[config.mk]
export PLATFORM = ihp-sg13g2
export DESIGN_NAME = game_pace_timer
export DESIGN_NICKNAME = d
export VERILOG_FILES = /design/src/rtl/game_pace_timer.sv
export SDC_FILE = /design/constraint.sdc
export NUM_CORES = 1
export LEC_CHECK = 0
export BUFFER_PORTS_ARGS = -buffer_cell sg13g2_buf_2
export CORE_MARGIN = 20
export CORE_UTILIZATION = 61
export CTS_BUF_LIST = sg13g2_buf_4 sg13g2_buf_8
export DETAILED_ROUTE_END_ITERATION = 8
export MAX_ROUTING_LAYER = Metal4
export PLACE_DENSITY = 0.95
export SYNTH_ARGS = -nofsm -noshare
export SYNTH_HDL_FRONTEND = slang
export SYNTH_SLANG_ARGS = --single-unit
[constraint.sdc]
create_clock -name clock -period 4 [get_ports clock]
set_input_delay 0.8 -clock clock [delete_from_list [all_inputs] [get_ports clock]]
set_output_delay 0.8 -clock clock [all_outputs]
set_load 0.01 [all_outputs]
[src/rtl/game_pace_timer.sv]
// Pacing engine for the memory game: derives the round interval from the score
// and counts it down, issuing a one-cycle tick on each expiry.
module game_pace_timer #(
    parameter int                 CNT_W       = 28,
    parameter int                 SCORE_W     = 8,
    parameter logic [CNT_W-1:0]   BASE_PERIOD = 28'hFFFFFFF,
    parameter logic [CNT_W-1:0]   STEP        = 28'h0989680,
    parameter logic [CNT_W-1:0]   MIN_PERIOD  = 28'h17D7840,
    parameter int                 MAX_LEVEL   = 10
) (
    input  logic               clock,
    input  logic               reset,
    input  logic [SCORE_W-1:0] p_score,
    input  logic               expert,
    input  logic               periodic,
    input  logic               start,
    input  logic               stop,
    input  logic               pause,
    output logic               tick,
    output logic               busy,
    output logic [CNT_W-1:0]   count_value,
    output logic [CNT_W-1:0]   remaining
);

    // state | meaning
    // IDLE  | no interval in progress
    // RUN   | counting down remaining
    // PAUSE | countdown frozen while pause is held
    typedef enum logic [1:0] {
        IDLE  = 2'd0,
        RUN   = 2'd1,
        PAUSE = 2'd2
    } state_t;

    localparam int PW = CNT_W + SCORE_W;

    state_t             state_q, state_d;
    logic [CNT_W-1:0]   remaining_q, remaining_d;
    logic [CNT_W-1:0]   count_value_q, count_value_d;
    logic               tick_q, tick_d;

    logic [SCORE_W-1:0] lvl;
    logic [PW-1:0]      prod;
    logic [CNT_W-1:0]   raw;

    always_comb begin
        lvl = p_score;
        if (p_score > SCORE_W'(MAX_LEVEL)) begin
            lvl = SCORE_W'(MAX_LEVEL);
        end
        // Full-width product so a large STEP*level can never wrap below BASE_PERIOD.
        prod = {{CNT_W{1'b0}}, lvl} * {{SCORE_W{1'b0}}, STEP};
        raw  = '0;
        if (prod < {{SCORE_W{1'b0}}, BASE_PERIOD}) begin
            raw = BASE_PERIOD - prod[CNT_W-1:0];
        end
        if (expert) begin
            raw = raw >> 1;
        end
        count_value_d = (raw < MIN_PERIOD) ? MIN_PERIOD : raw;
    end

    always_comb begin
        state_d     = state_q;
        remaining_d = remaining_q;
        tick_d      = 1'b0;
        if (stop) begin
            state_d     = IDLE;
            remaining_d = '0;
        end else if (start) begin
            remaining_d = count_value_q;
            state_d     = pause ? PAUSE : RUN;
        end else if (state_q != IDLE) begin
            if (pause) begin
                state_d = PAUSE;
            end else begin
                // Leaving PAUSE counts on the same edge, so a held pause costs exactly its length.
                state_d = RUN;
                if (remaining_q != '0) begin
                    remaining_d = remaining_q - 1'b1;
                end else begin
                    tick_d = 1'b1;
                    if (periodic) begin
                        remaining_d = count_value_q;
                    end else begin
                        state_d = IDLE;
                    end
                end
            end
        end
    end

    always_ff @(posedge clock) begin
        if (reset) begin
            state_q       <= IDLE;
            remaining_q   <= '0;
            count_value_q <= BASE_PERIOD;
            tick_q        <= 1'b0;
        end else begin
            state_q       <= state_d;
            remaining_q   <= remaining_d;
            count_value_q <= count_value_d;
            tick_q        <= tick_d;
        end
    end

    assign tick        = tick_q;
    assign busy        = (state_q != IDLE);
    assign count_value = count_value_q;
    assign remaining   = remaining_q;

endmodule

; ---- Word level (Yosys, flattened, before mapping)
; Cells that the tools add are included.
; W data, S select, Z words.
[word_totals]
word_cells = 37
regBits = 59
[classes]
reduce_logical = 8
magnitude_cmp = 3
n_mul = 1
bitwise = 1
mux = 16
n_addsub = 2
eq_ne = 1
[op_table]
columns = operator, count
row1 = $mux W28, 8
row2 = $lt A32 B28 Y1 const B, 1
row3 = $lt A28 B25 Y1 const B, 1
row4 = $reduce_bool A28 Y1, 1
row5 = $sub A28 B1 Y28 const B, 1
row6 = $sub A28 B28 Y28 const A, 1
row7 = $mul A8 B17 Y25 const B, 1
row8 = $gt A8 B4 Y1 const B, 1
row9 = $mux W2, 4
row10 = $mux W8, 1
row11 = $reduce_or A5 Y1, 1
row12 = $reduce_bool A2 Y1, 2
row13 = $reduce_or A2 Y1, 2
row14 = $mux W1, 3
row15 = $reduce_and A3 Y1, 1
row16 = $reduce_bool A3 Y1, 1
row17 = $ne A2 B2 Y1 const B, 1
row18 = $not A1 Y1, 1

; ---- Logic depth before layout (Yosys ltp)
; Gate-level depths: netlist of run 1.
[depth]
depth_word = 8
mapped_depth = 8
ltp_nobuf = 7

; ---- Least setup slack after synthesis of run 1
; OpenSTA, ideal clock, no wires.
[synth_timing]
path_type = input to register
start = in periodic
end = reg remaining_q[12], in the netlist remaining[12]
required_ns = 3.877
path_buffers = 1
arrival_ns = 1.595
setup_slack_ns = 2.282
path_stages = 7
path_cell_list = or3_1 -> nor4_1 -> a21oi_2 -> or2_1 -> buf_2 -> nand2_2 -> o21ai_1
[synth_between]
elab_chain_cells = 2
[synth_rtl]
columns = item, line_no
row1 = "start, declared", 15  ; input logic periodic,
row2 = $reduce_bool A3 Y1 (no source line), n/a
row3 = $reduce_and A3 Y1 (no source line), n/a
row4 = "end signal, assigned", 101  ; remaining_q <= remaining_d;
row5 = "end, declared", 38  ; logic [CNT_W-1:0] remaining_q, remaining_d;
; Every way passes these cells.
; A chain may end at the register's enable or synchronous reset.

; ---- Worst setup path after layout of run 1
[layout_timing]
start = reg remaining_q[1], in the netlist remaining[1]
end = reg remaining_q[23], in the netlist remaining[23]
[layout_between]
elab_chain_cells = 5
[layout_rtl]
columns = item, line_no
row1 = $sub A28 B1 Y28 / $reduce_bool A28 Y1 (equally long branches), "80, 79"
row2 = $mux W28, 79  ; if (remaining_q != '0) begin
row3 = $mux W28, 74  ; if (pause) begin
row4 = $mux W28, 73  ; end else if (state_q != IDLE) begin
row5 = $mux W28, 70  ; end else if (start) begin
; Parallel ways exist; a longest one is shown, timed or not. The select of a mux whose other input is x is not followed.

==> flow_summary.ini, run 1 <==
[power]
p_comb_share_pct = 16.8
pwr-share-clk_pct = 18.3
p_sw_mw = 0.242
p_leak_nw = 179
power_mw = 1.08
peakVddDrop_uv = 1990
powerDensity_nw_per_um2 = 155
p_seq_share_pct = 64.9
intPower_mw = 0.840
swShare_pct = 22.4

[cells_and_area]
antenna_cells = 0
drive_gt1_share_pct = 15.9
fill_cells = 425
area_growth_pct = 18.6
finish.instance_area_um2 = 6980
final_util_pct = 75.4
fin_nets = 558
finalNonFillerCells = 547

[setup_path]
crit_required_ns = 4.10
path_class = reg -> reg
rr_endpoint = remaining[23]
critPathLaunchType = flop
cp.arrival_ns = 2.09
reg2reg_depth = 8
endpoint_kind = flop
rr_startpoint = remaining[1]
ff2ff_setup_slack_ns = 2.01
startpoint = remaining[1]
cp_max_fo = 8

[floorplanning]
core_area_um2 = 9250
dieWidth_um = 138
initial_core_util_pct = 63.5
dieArea_um2 = 19100
nWellTaps = 0
fp-row-count = 25
io_pins = 73
die_y_um = 138

[status]
outcome = finished clean

[global_routing]
grt_pass1_wl_mm = 21.1
grt_pass1_vias = 3239
grt_overflow = 0
antenna_found_initial = 0
grt_usage_pct = 13.2
grt_max_degree = 9

[timing]
tns_ns = 0
min_period_ns = 1.99
clock_skew_ns = 0.00475
relSlewSlack_pct = 76.3
rsz0062_at_grt = false
fmax_mhz = 503
slew_viol_final = 0
drv_fanout = 0
worstMarginPinSlew_ns = 0.594
setup_viol = 0
fin_ws_ns = 2.01
fin_crit_sh_pct = 49.7
hold_slack_ns = 0.315
final_hold_viol_count = 0

[drt]
vias = 3546
remaining_drc_errors = 0
drt_wl_total_mm = 13.3
viasPerCell = 6.48
drtAntennaViolNets = 0
drtPass1Iterations = 4
drt_first_iter_violations = 331
wl_per_cell_um = 24.4

[logic_synthesis]
synth_top_area_share_pct = 41.7
synth_common_cells = 58 x o21ai_1, 50 x dfrbpq_1, 40 x nand2_1, 33 x nor2_1, 30 x a21oi_1
syn_area_per_cell_um2 = 14.1
yosysMostFrequentCell = o21ai_1
ys_seq_area_share_pct = 41.7
ys.flop_type = dfrbpq_1
synth_cell_types = 33
synth_area_um2 = 5880
synth_seq_cells = 50
synth_top_cell_by_area = dfrbpq_1
ys_warn_count = 1
synthCells = 417
synthTopCellsByArea = dfrbpq_1 42%, o21ai_1 8.9%, nand2_1 4.9%, a21oi_1 4.6%, nor2_1 4.1%

[clock_network]
cts_tree = built
cts_setup_buffers = 0
clock-root-buffer = buf_4
clkTransAtPathRegs_ns = 0.05
htree_levels = 3
cts_made_buffers = 9
clk_latency_ns = 0.23
cts_resized = 0
clock-sinks = 50
max-clock-path-buffers = 2
cts_hold_buf = 0

[place]
place_ws_ns = 1.94
dpl_cell_area_um2 = 6810
gp_congestion = 0.655
numPortBuffers = 66
hpwl_mm = 10.7
place_inst = 532

[min_path]
holdPathStages = 2
hold_path.class = reg -> reg
worstHoldEndpoint = remaining[27]
hp-start = count_value[27]

[run]
drv_cap = 0
==> power groups by stage <==
stage	clock, mW	sequential, mW	combinational (mW)
finish	0.198	0.702	0.182
global route	0.219	0.703	0.199
CTS	0.202	0.701	0.178
detailed placement	0	0.710	0.177
global placement	0	0.709	0.171
floorplan	0	0.711	0.120
==> cells by family (layout without fill, tap and decap cells) <==
logic type / count (synthesis) / after routing / share of synthesized area, %
simple gates: 189 / 189 / 29.8
xor+xnor: 4 / 4 / 0.987
mux: 4 / 4 / 1.23
other cells: 1 / 56 / 0.123
compound gates: 119 / 119 / 20.1
buf+inv: 50 / 125 / 6.02
flops: 50 / 50 / 41.7
==> sequential cells by signal, summed over array words and instances, names as in the netlist <==
signal       count
tick             1
remaining       28
state_q          2
count_value     19
==> per-layer routing <==
metal / wire length, um / GRT usage (%)
Metal5: 0 / -
Metal4: 1290 / 0.752
Metal3: 5040 / 12.3
Metal2: 6990 / 26.8
==> worst max-delay path, cell delays in order (launching register included) <==
cell,delay [ns]
dfrbpq_1,0.23
nor4_2,0.30
nand4_1,0.17
o21ai_1,0.39
buf_1,0.22
buf_1,0.21
and2_1,0.18
a21oi_2,0.05
o21ai_1,0.10
==> placed cells by master, fill, tap and decap left out, types with 9 or more instances in the layout <==
master | Yosys | layout
a21o_1 | 9 | 9
a21oi_1 | 30 | 30
a22oi_1 | 13 | 13
and2_1 | 16 | 16
buf_1 | 27 | 27
buf_2 | 4 | 66
buf_4 | 2 | 9
dfrbpq_1 | 50 | 50
inv_1 | 17 | 23
nand2_1 | 40 | 40
nand3_1 | 26 | 26
nor2_1 | 33 | 33
nor3_1 | 19 | 19
o21ai_1 | 58 | 58
or2_1 | 10 | 10
tiehi | 1 | 56
==> final cells by class <==
cell class / count / area, um^2 / area share, %
Tie cell: 56 / 406 / 5.83
Clock buffer: 9 / 131 / 1.87
Multi-Input combinational cell: 316 / 3070 / 44.0
Clock inverter: 6 / 32.7 / 0.468
Sequential cell: 50 / 2450 / 35.1
Inverter: 17 / 92.5 / 1.33
Timing Repair Buffer: 93 / 795 / 11.4
==> worst max path at each step <==
| stage | end | slack, ns |
|---|---|---|
| finish | remaining[23] | 2.01 |
| floorplan | remaining[12] | 2.28 |
| global route | remaining[15] | 1.85 |
| global placement | remaining[20] | 2.01 |
| detailed placement | remaining[24] | 1.94 |
| CTS | remaining[15] | 2.06 |
Note: power is estimated with default switching activity, not from simulation.
==> run 2, diff against run 1 <==
CORE_UTILIZATION = 52   (was 61)
PLACE_DENSITY = 0.89   (was 0.95)
clock period = 1.6 ns   (was 4 ns; I/O delays follow)
==> run 2 against run 1 <==
Effect of this change: sequential power rose by 150%; global-route usage decreased by 1.4 points; largest power group unchanged; combinational power rose to 2.6 times the previous value; clock power grew 150%; critical path depth stayed put; first-iteration DRC count shrank 21%; critical endpoint is now remaining[11].
==> flow_summary.ini, run 2 (synthesis gave the netlist of run 1 again) <==
[floorplanning]
fp-row-count = 27
dieArea_um2 = 21400
die_y_um = 146
io_pins = 73
nWellTaps = 0
initial_core_util_pct = 54.3
core_area_um2 = 10800
dieWidth_um = 146

[clock_network]
htree_levels = 3
cts_made_buffers = 9
clock-sinks = 50
clkTransAtPathRegs_ns = 0.05
max-clock-path-buffers = 2
clock-root-buffer = buf_4
clk_latency_ns = 0.23
cts_tree = built

[drt]
drtPass1Iterations = 4
viasPerCell = 6.25
drt_first_iter_violations = 262
remaining_drc_errors = 0
wl_per_cell_um = 24.0
vias = 3535
drt_wl_total_mm = 13.6
drtAntennaViolNets = 0

[cells_and_area]
final_common_cell = buf_2
finalNonFillerCells = 566
largest_reg_flops = 28
antenna_cells = 0
area_growth_pct = 21.7
fin_nets = 577
final_cell_mix = 72 x buf_2, 58 x o21ai_1, 56 x tiehi
drive_gt1_share_pct = 17.0

[global_routing]
grt_pass1_wl_mm = 20.9
grt_overflow = 0
grt_max_degree = 9
grt_pass1_vias = 3239
antenna_found_initial = 0
grt_usage_pct = 11.8

[min_path]
hold_path.class = in -> reg
holdPathStages = 2
worstHoldEndpoint = state_q[0]
hp-start = pause

[setup_path]
cp.arrival_ns = 1.62
rr_startpoint = remaining[1]
critPathSlowestCell = nor4_2
endpoint_kind = flop
reg2reg_depth = 8
crit_chain = nor4_2 > nand4_1 > o21ai_1 > buf_1 > buf_1 > mux2_1 > nand2_1 > o21ai_1
cp_max_fo = 8
critPathLaunchType = flop
rr_endpoint = remaining[11]
ff2ff_setup_slack_ns = 0.09
path_class = reg -> reg
cp_slowest_stage_delay_ns = 0.24
crit_required_ns = 1.71

[run]
drv_cap = 0

[place]
place_inst = 547
numPortBuffers = 66
gp_congestion = 0.641
place_ws_ns = 0.0499
hpwl_mm = 11.0

[power]
p_comb_share_pct = 17.6
p_leak_nw = 266
peakVddDrop_uv = 4670
p_seq_share_pct = 64.4
powerDensity_nw_per_um2 = 380
intPower_mw = 2.12
p_sw_mw = 0.607
pwr-share-clk_pct = 18.0
swShare_pct = 22.3

[timing]
relSlewSlack_pct = 76.4
rsz0062_at_grt = false
slew_viol_final = 0
fin_ws_ns = 0.0858
setup_viol = 0
tns_ns = 0
drv_fanout = 0
fmax_mhz = 660
final_hold_viol_count = 0
clock_skew_ns = 0.00527
fin_crit_sh_pct = 94.6
min_period_ns = 1.51
worstMarginPinSlew_ns = 0.591

[status]
outcome = finished clean
run 2: metal layers:
layer | routed length, um | GRT usage, % | share of wire [%]
Metal4 | 1030 | 0.108 | 7.6
Metal3 | 5390 | 11.3 | 40
Metal2 | 7160 | 24.1 | 53
Metal5 | 0 | - | 0
run 2: how the worst max path moves through the flow:
stage,start,endpoint,slack [ns],cells past startpoint
2_1_floorplan,remaining[0],remaining[8],0.23,7
3_3_place_gp,remaining[18],remaining[13],0.14,8
3_5_place_dp,remaining[18],remaining[5],0.05,8
4_1_cts,remaining[18],remaining[5],0.02,8
5_1_grt,remaining[1],remaining[20],0.003,7
6_report,remaining[1],remaining[11],0.09,8
run 2: critical path, delay by kind of cell (launching register included):
kind,cells,cell delay [ns]
buffers and inverters,2,0.35
muxes,1,0.18
DFF,1,0.23
and+or+nand+nor,3,0.44
AOI/OAI and AO/OA,2,0.19
run 2: repair_timing:
action / 4_1_cts / 5_1_grt
setup endpoints to repair: 0 / 20
setup buffers: 0 / 4
gates resized for setup: 0 / 5
hold buffers: 0 / 0
run 2: metrics by stage:
stage	hold slack [ns]	area, um^2	util (%)	total power, mW
2_1_floorplan	0.297	6280	-	2.08
3_3_place_gp	0.315	6930	64.0	2.22
3_5_place_dp	0.319	6930	64.0	2.23
4_1_cts	0.207	7090	65.5	2.72
5_1_grt	0.195	7150	66.1	2.83
6_report	0.215	7150	66.1	2.72
run 2: final cells by class:
cell class                 instances  area (um^2)
clock inverter                     6         32.7
inverter                          17         92.5
clock buffer                       9          131
sequential                        50         2450
multi-input combinational        316         3100
timing repair buffer             112          943
tie                               56          406
fill                             551         3670
run 2: power groups by stage:
stage | logic [mW] | clock network (mW) | registers [mW]
finish | 0.478 | 0.491 | 1.75
global route | 0.523 | 0.552 | 1.76
CTS | 0.461 | 0.507 | 1.75
detailed placement | 0.459 | 0 | 1.77
global placement | 0.446 | 0 | 1.77
floorplan | 0.301 | 0 | 1.78
==> run 3, diff against run 2 <==
ABC_AREA = 1   (was default)
CORE_UTILIZATION = 35   (was 52)
PLACE_DENSITY = 0.67   (was 0.89)
==> run 3 against run 2 <==
Effect of this change: utilization shrank 19 points; critical path type unchanged; worst hold slack gained 0.027 ns; sequential power is essentially flat; total power grew 1.8%; routed wire length shrank 11%; sequential cell count is the same; die area grew 29%; global-route usage shrank 3.6 points; clock skew grew 0.0062 ns.
==> flow_summary.ini, run 3 <==
[setup_path]
cp.arrival_ns = 1.63
cp_max_fo = 7
endpoint_kind = flop
rr_startpoint = remaining[0]
reg2reg_depth = 14
critPathLaunchType = flop
path_class = reg -> reg
ff2ff_setup_slack_ns = 0.09
crit_required_ns = 1.72
rr_endpoint = remaining[1]

[timing]
setup_viol = 0
rsz0062_at_grt = true
drv_fanout = 0
relSlewSlack_pct = 86.0
min_period_ns = 1.51
fin_ws_ns = 0.0890
tns_ns = 0
worstMarginPinSlew_ns = 0.350
fin_crit_sh_pct = 94.4
final_hold_viol_count = 0
clock_skew_ns = 0.0115
slew_viol_final = 0
fmax_mhz = 662

[cells_and_area]
largest_reg_flops = 28
final_cell_mix = 98 x nand2_1, 72 x buf_2, 56 x tiehi
fill_cells = 974
finish.instance_area_um2 = 7100
seq_area_um2 = 2460
drive_gt1_share_pct = 22.5
area_growth_pct = 27.4
fin_nets = 590
final_util_pct = 46.7
antenna_cells = 0
final_common_cell = nand2_1
multi_input_area_um2 = 2660

[drt]
drt_wl_total_mm = 12.1
drt_first_iter_violations = 132
metal2_length_mm = 6.53
remaining_drc_errors = 0
viasPerCell = 5.23
drtAntennaViolNets = 0
wl_per_cell_um = 20.8
vias = 3031
drtPass1Iterations = 4
dr_wl_metal3_mm = 5.07
wl_metal4_um = 455

[logic_synthesis]
ys_seq_area_share_pct = 43.9
synth_top_area_share_pct = 43.9
synthCells = 408
ys.flop_type = dfrbpq_1
synth_common_cells = 103 x nand2_1, 53 x a21oi_1, 50 x dfrbpq_1, 41 x nor2_1, 38 x inv_1
syn_area_per_cell_um2 = 13.7
yosysMostFrequentCell = nand2_1
synth_area_um2 = 5580
synth_top_cell_by_area = dfrbpq_1
synthTopCellsByArea = dfrbpq_1 44%, nand2_1 13%, a21oi_1 8.6%, nor2_1 5.3%, inv_1 3.7%
synth_cell_types = 28
ys_warn_count = 1
synth_seq_cells = 50

[min_path]
hp-start = start
hold_path.class = in -> reg
holdPathStages = 2
worstHoldEndpoint = tick

[clock_network]
clkTransAtPathRegs_ns = 0.06
max-clock-path-buffers = 2
clk_latency_ns = 0.25
clock-sinks = 50
cts_hold_buf = 0
htree_levels = 3
cts_tree = built
cts_made_buffers = 9
clock-root-buffer = buf_4

[floorplanning]
nWellTaps = 0
die_y_um = 166
core_area_um2 = 15200
initial_core_util_pct = 36.7
dieArea_um2 = 27600
io_pins = 73
dieWidth_um = 166
fp-row-count = 32

[power]
powerDensity_nw_per_um2 = 390
peakVddDrop_uv = 8010
p_leak_nw = 534

[global_routing]
grt_pass1_vias = 3006
grt_usage_pct = 8.22
grt_max_degree = 9
grt_overflow = 0
antenna_found_initial = 0
grt_pass1_wl_mm = 18.9

[place]
hpwl_mm = 9.88
dpl_cell_area_um2 = 6750
numPortBuffers = 66
gp_congestion = 0.661
place_ws_ns = 0.0330

[status]
outcome = finished clean

[run]
drv_cap = 0
[run 3: cell count changes in the layout (fill, tap and decap cells not counted), moves of 11 or more]
cell / previous run / this run
nand2_2: 1 / 14
nand2_1: 40 / 98
nor3_1: 18 / 6
nand3_1: 26 / 10
buf_8: 0 / 11
o21ai_1: 58 / 18
and2_1: 16 / 2
a21oi_1: 30 / 52
inv_1: 23 / 44
[run 3: power by group]
part	switching, mW	total, mW	internal, mW
sequential	0.0339	1.76	1.73
combinational	0.283	0.503	0.220
clock	0.288	0.507	0.219
[run 3: worst max path at each step]
stage	start	end	slack, ns	cells past startpoint
2_1_floorplan	remaining[0]	remaining[24]	0.005	14
3_3_place_gp	p_score[6]	count_value[13]	0.06	13
3_5_place_dp	p_score[6]	count_value[13]	0.03	13
4_1_cts	remaining[0]	remaining[15]	0.02	14
5_1_grt	remaining[0]	remaining[1]	-0.008	14
6_report	remaining[0]	remaining[1]	0.09	14
[run 3: cells by family after synthesis]
kind of cell	after synthesis	synth area share, %
and+or+nand+nor	201	29.4
AOI/OAI and AO/OA	81	13.7
buffers and inverters	60	8.98
DFF	50	43.9
xor gates and xnor gates	15	3.91
other	1	0.130
[run 3: cell type report]
type                    count  area share (%)
clock buffers               9            1.84
multi-input cells         297            37.4
tie cells                  56            5.72
inverters                  39            3.07
flip-flops and latches     50            34.6
clock inverters             6           0.460
repair buffers            122            16.9
[run 3: metrics by stage]
| step | hold slack (ns) | power (mW) | instances |
|---|---|---|---|
| 6_report | 0.241 | 2.77 | 579 |
| 3_3_place_gp | 0.286 | 2.25 | 552 |
| 4_1_cts | 0.233 | 2.76 | 567 |
| 3_5_place_dp | 0.290 | 2.25 | 552 |
| 5_1_grt | 0.222 | 2.90 | 579 |
| 2_1_floorplan | 0.304 | 2.08 | 463 |
[run 3: repair_timing]
action	CTS	global route
setup endpoints to repair	0	28
setup buffers	0	12
gates resized for setup	0	18
[run 3: metal layers]
metal | track usage [%] | share of wire [%] | vias up
Metal3 | 8.87 | 42 | 82
Metal5 | - | 0 | -
Metal4 | 0.0485 | 3.8 | 0
Metal2 | 15.6 | 54 | 1326
Metal1 | - | - | 1623
[run 3: worst max-delay path: stages, from the launching register on]
cell,delay (ns)
dfrbpq_2,0.20
nor2_2,0.06
nand3_1,0.12
nor2b_2,0.08
nand3_1,0.12
nor2b_2,0.10
nand2_2,0.08
nor2_2,0.10
nand3_1,0.12
nand2_2,0.10
buf_8,0.10
inv_4,0.05
buf_8,0.08
nand2_1,0.03
a21oi_1,0.05
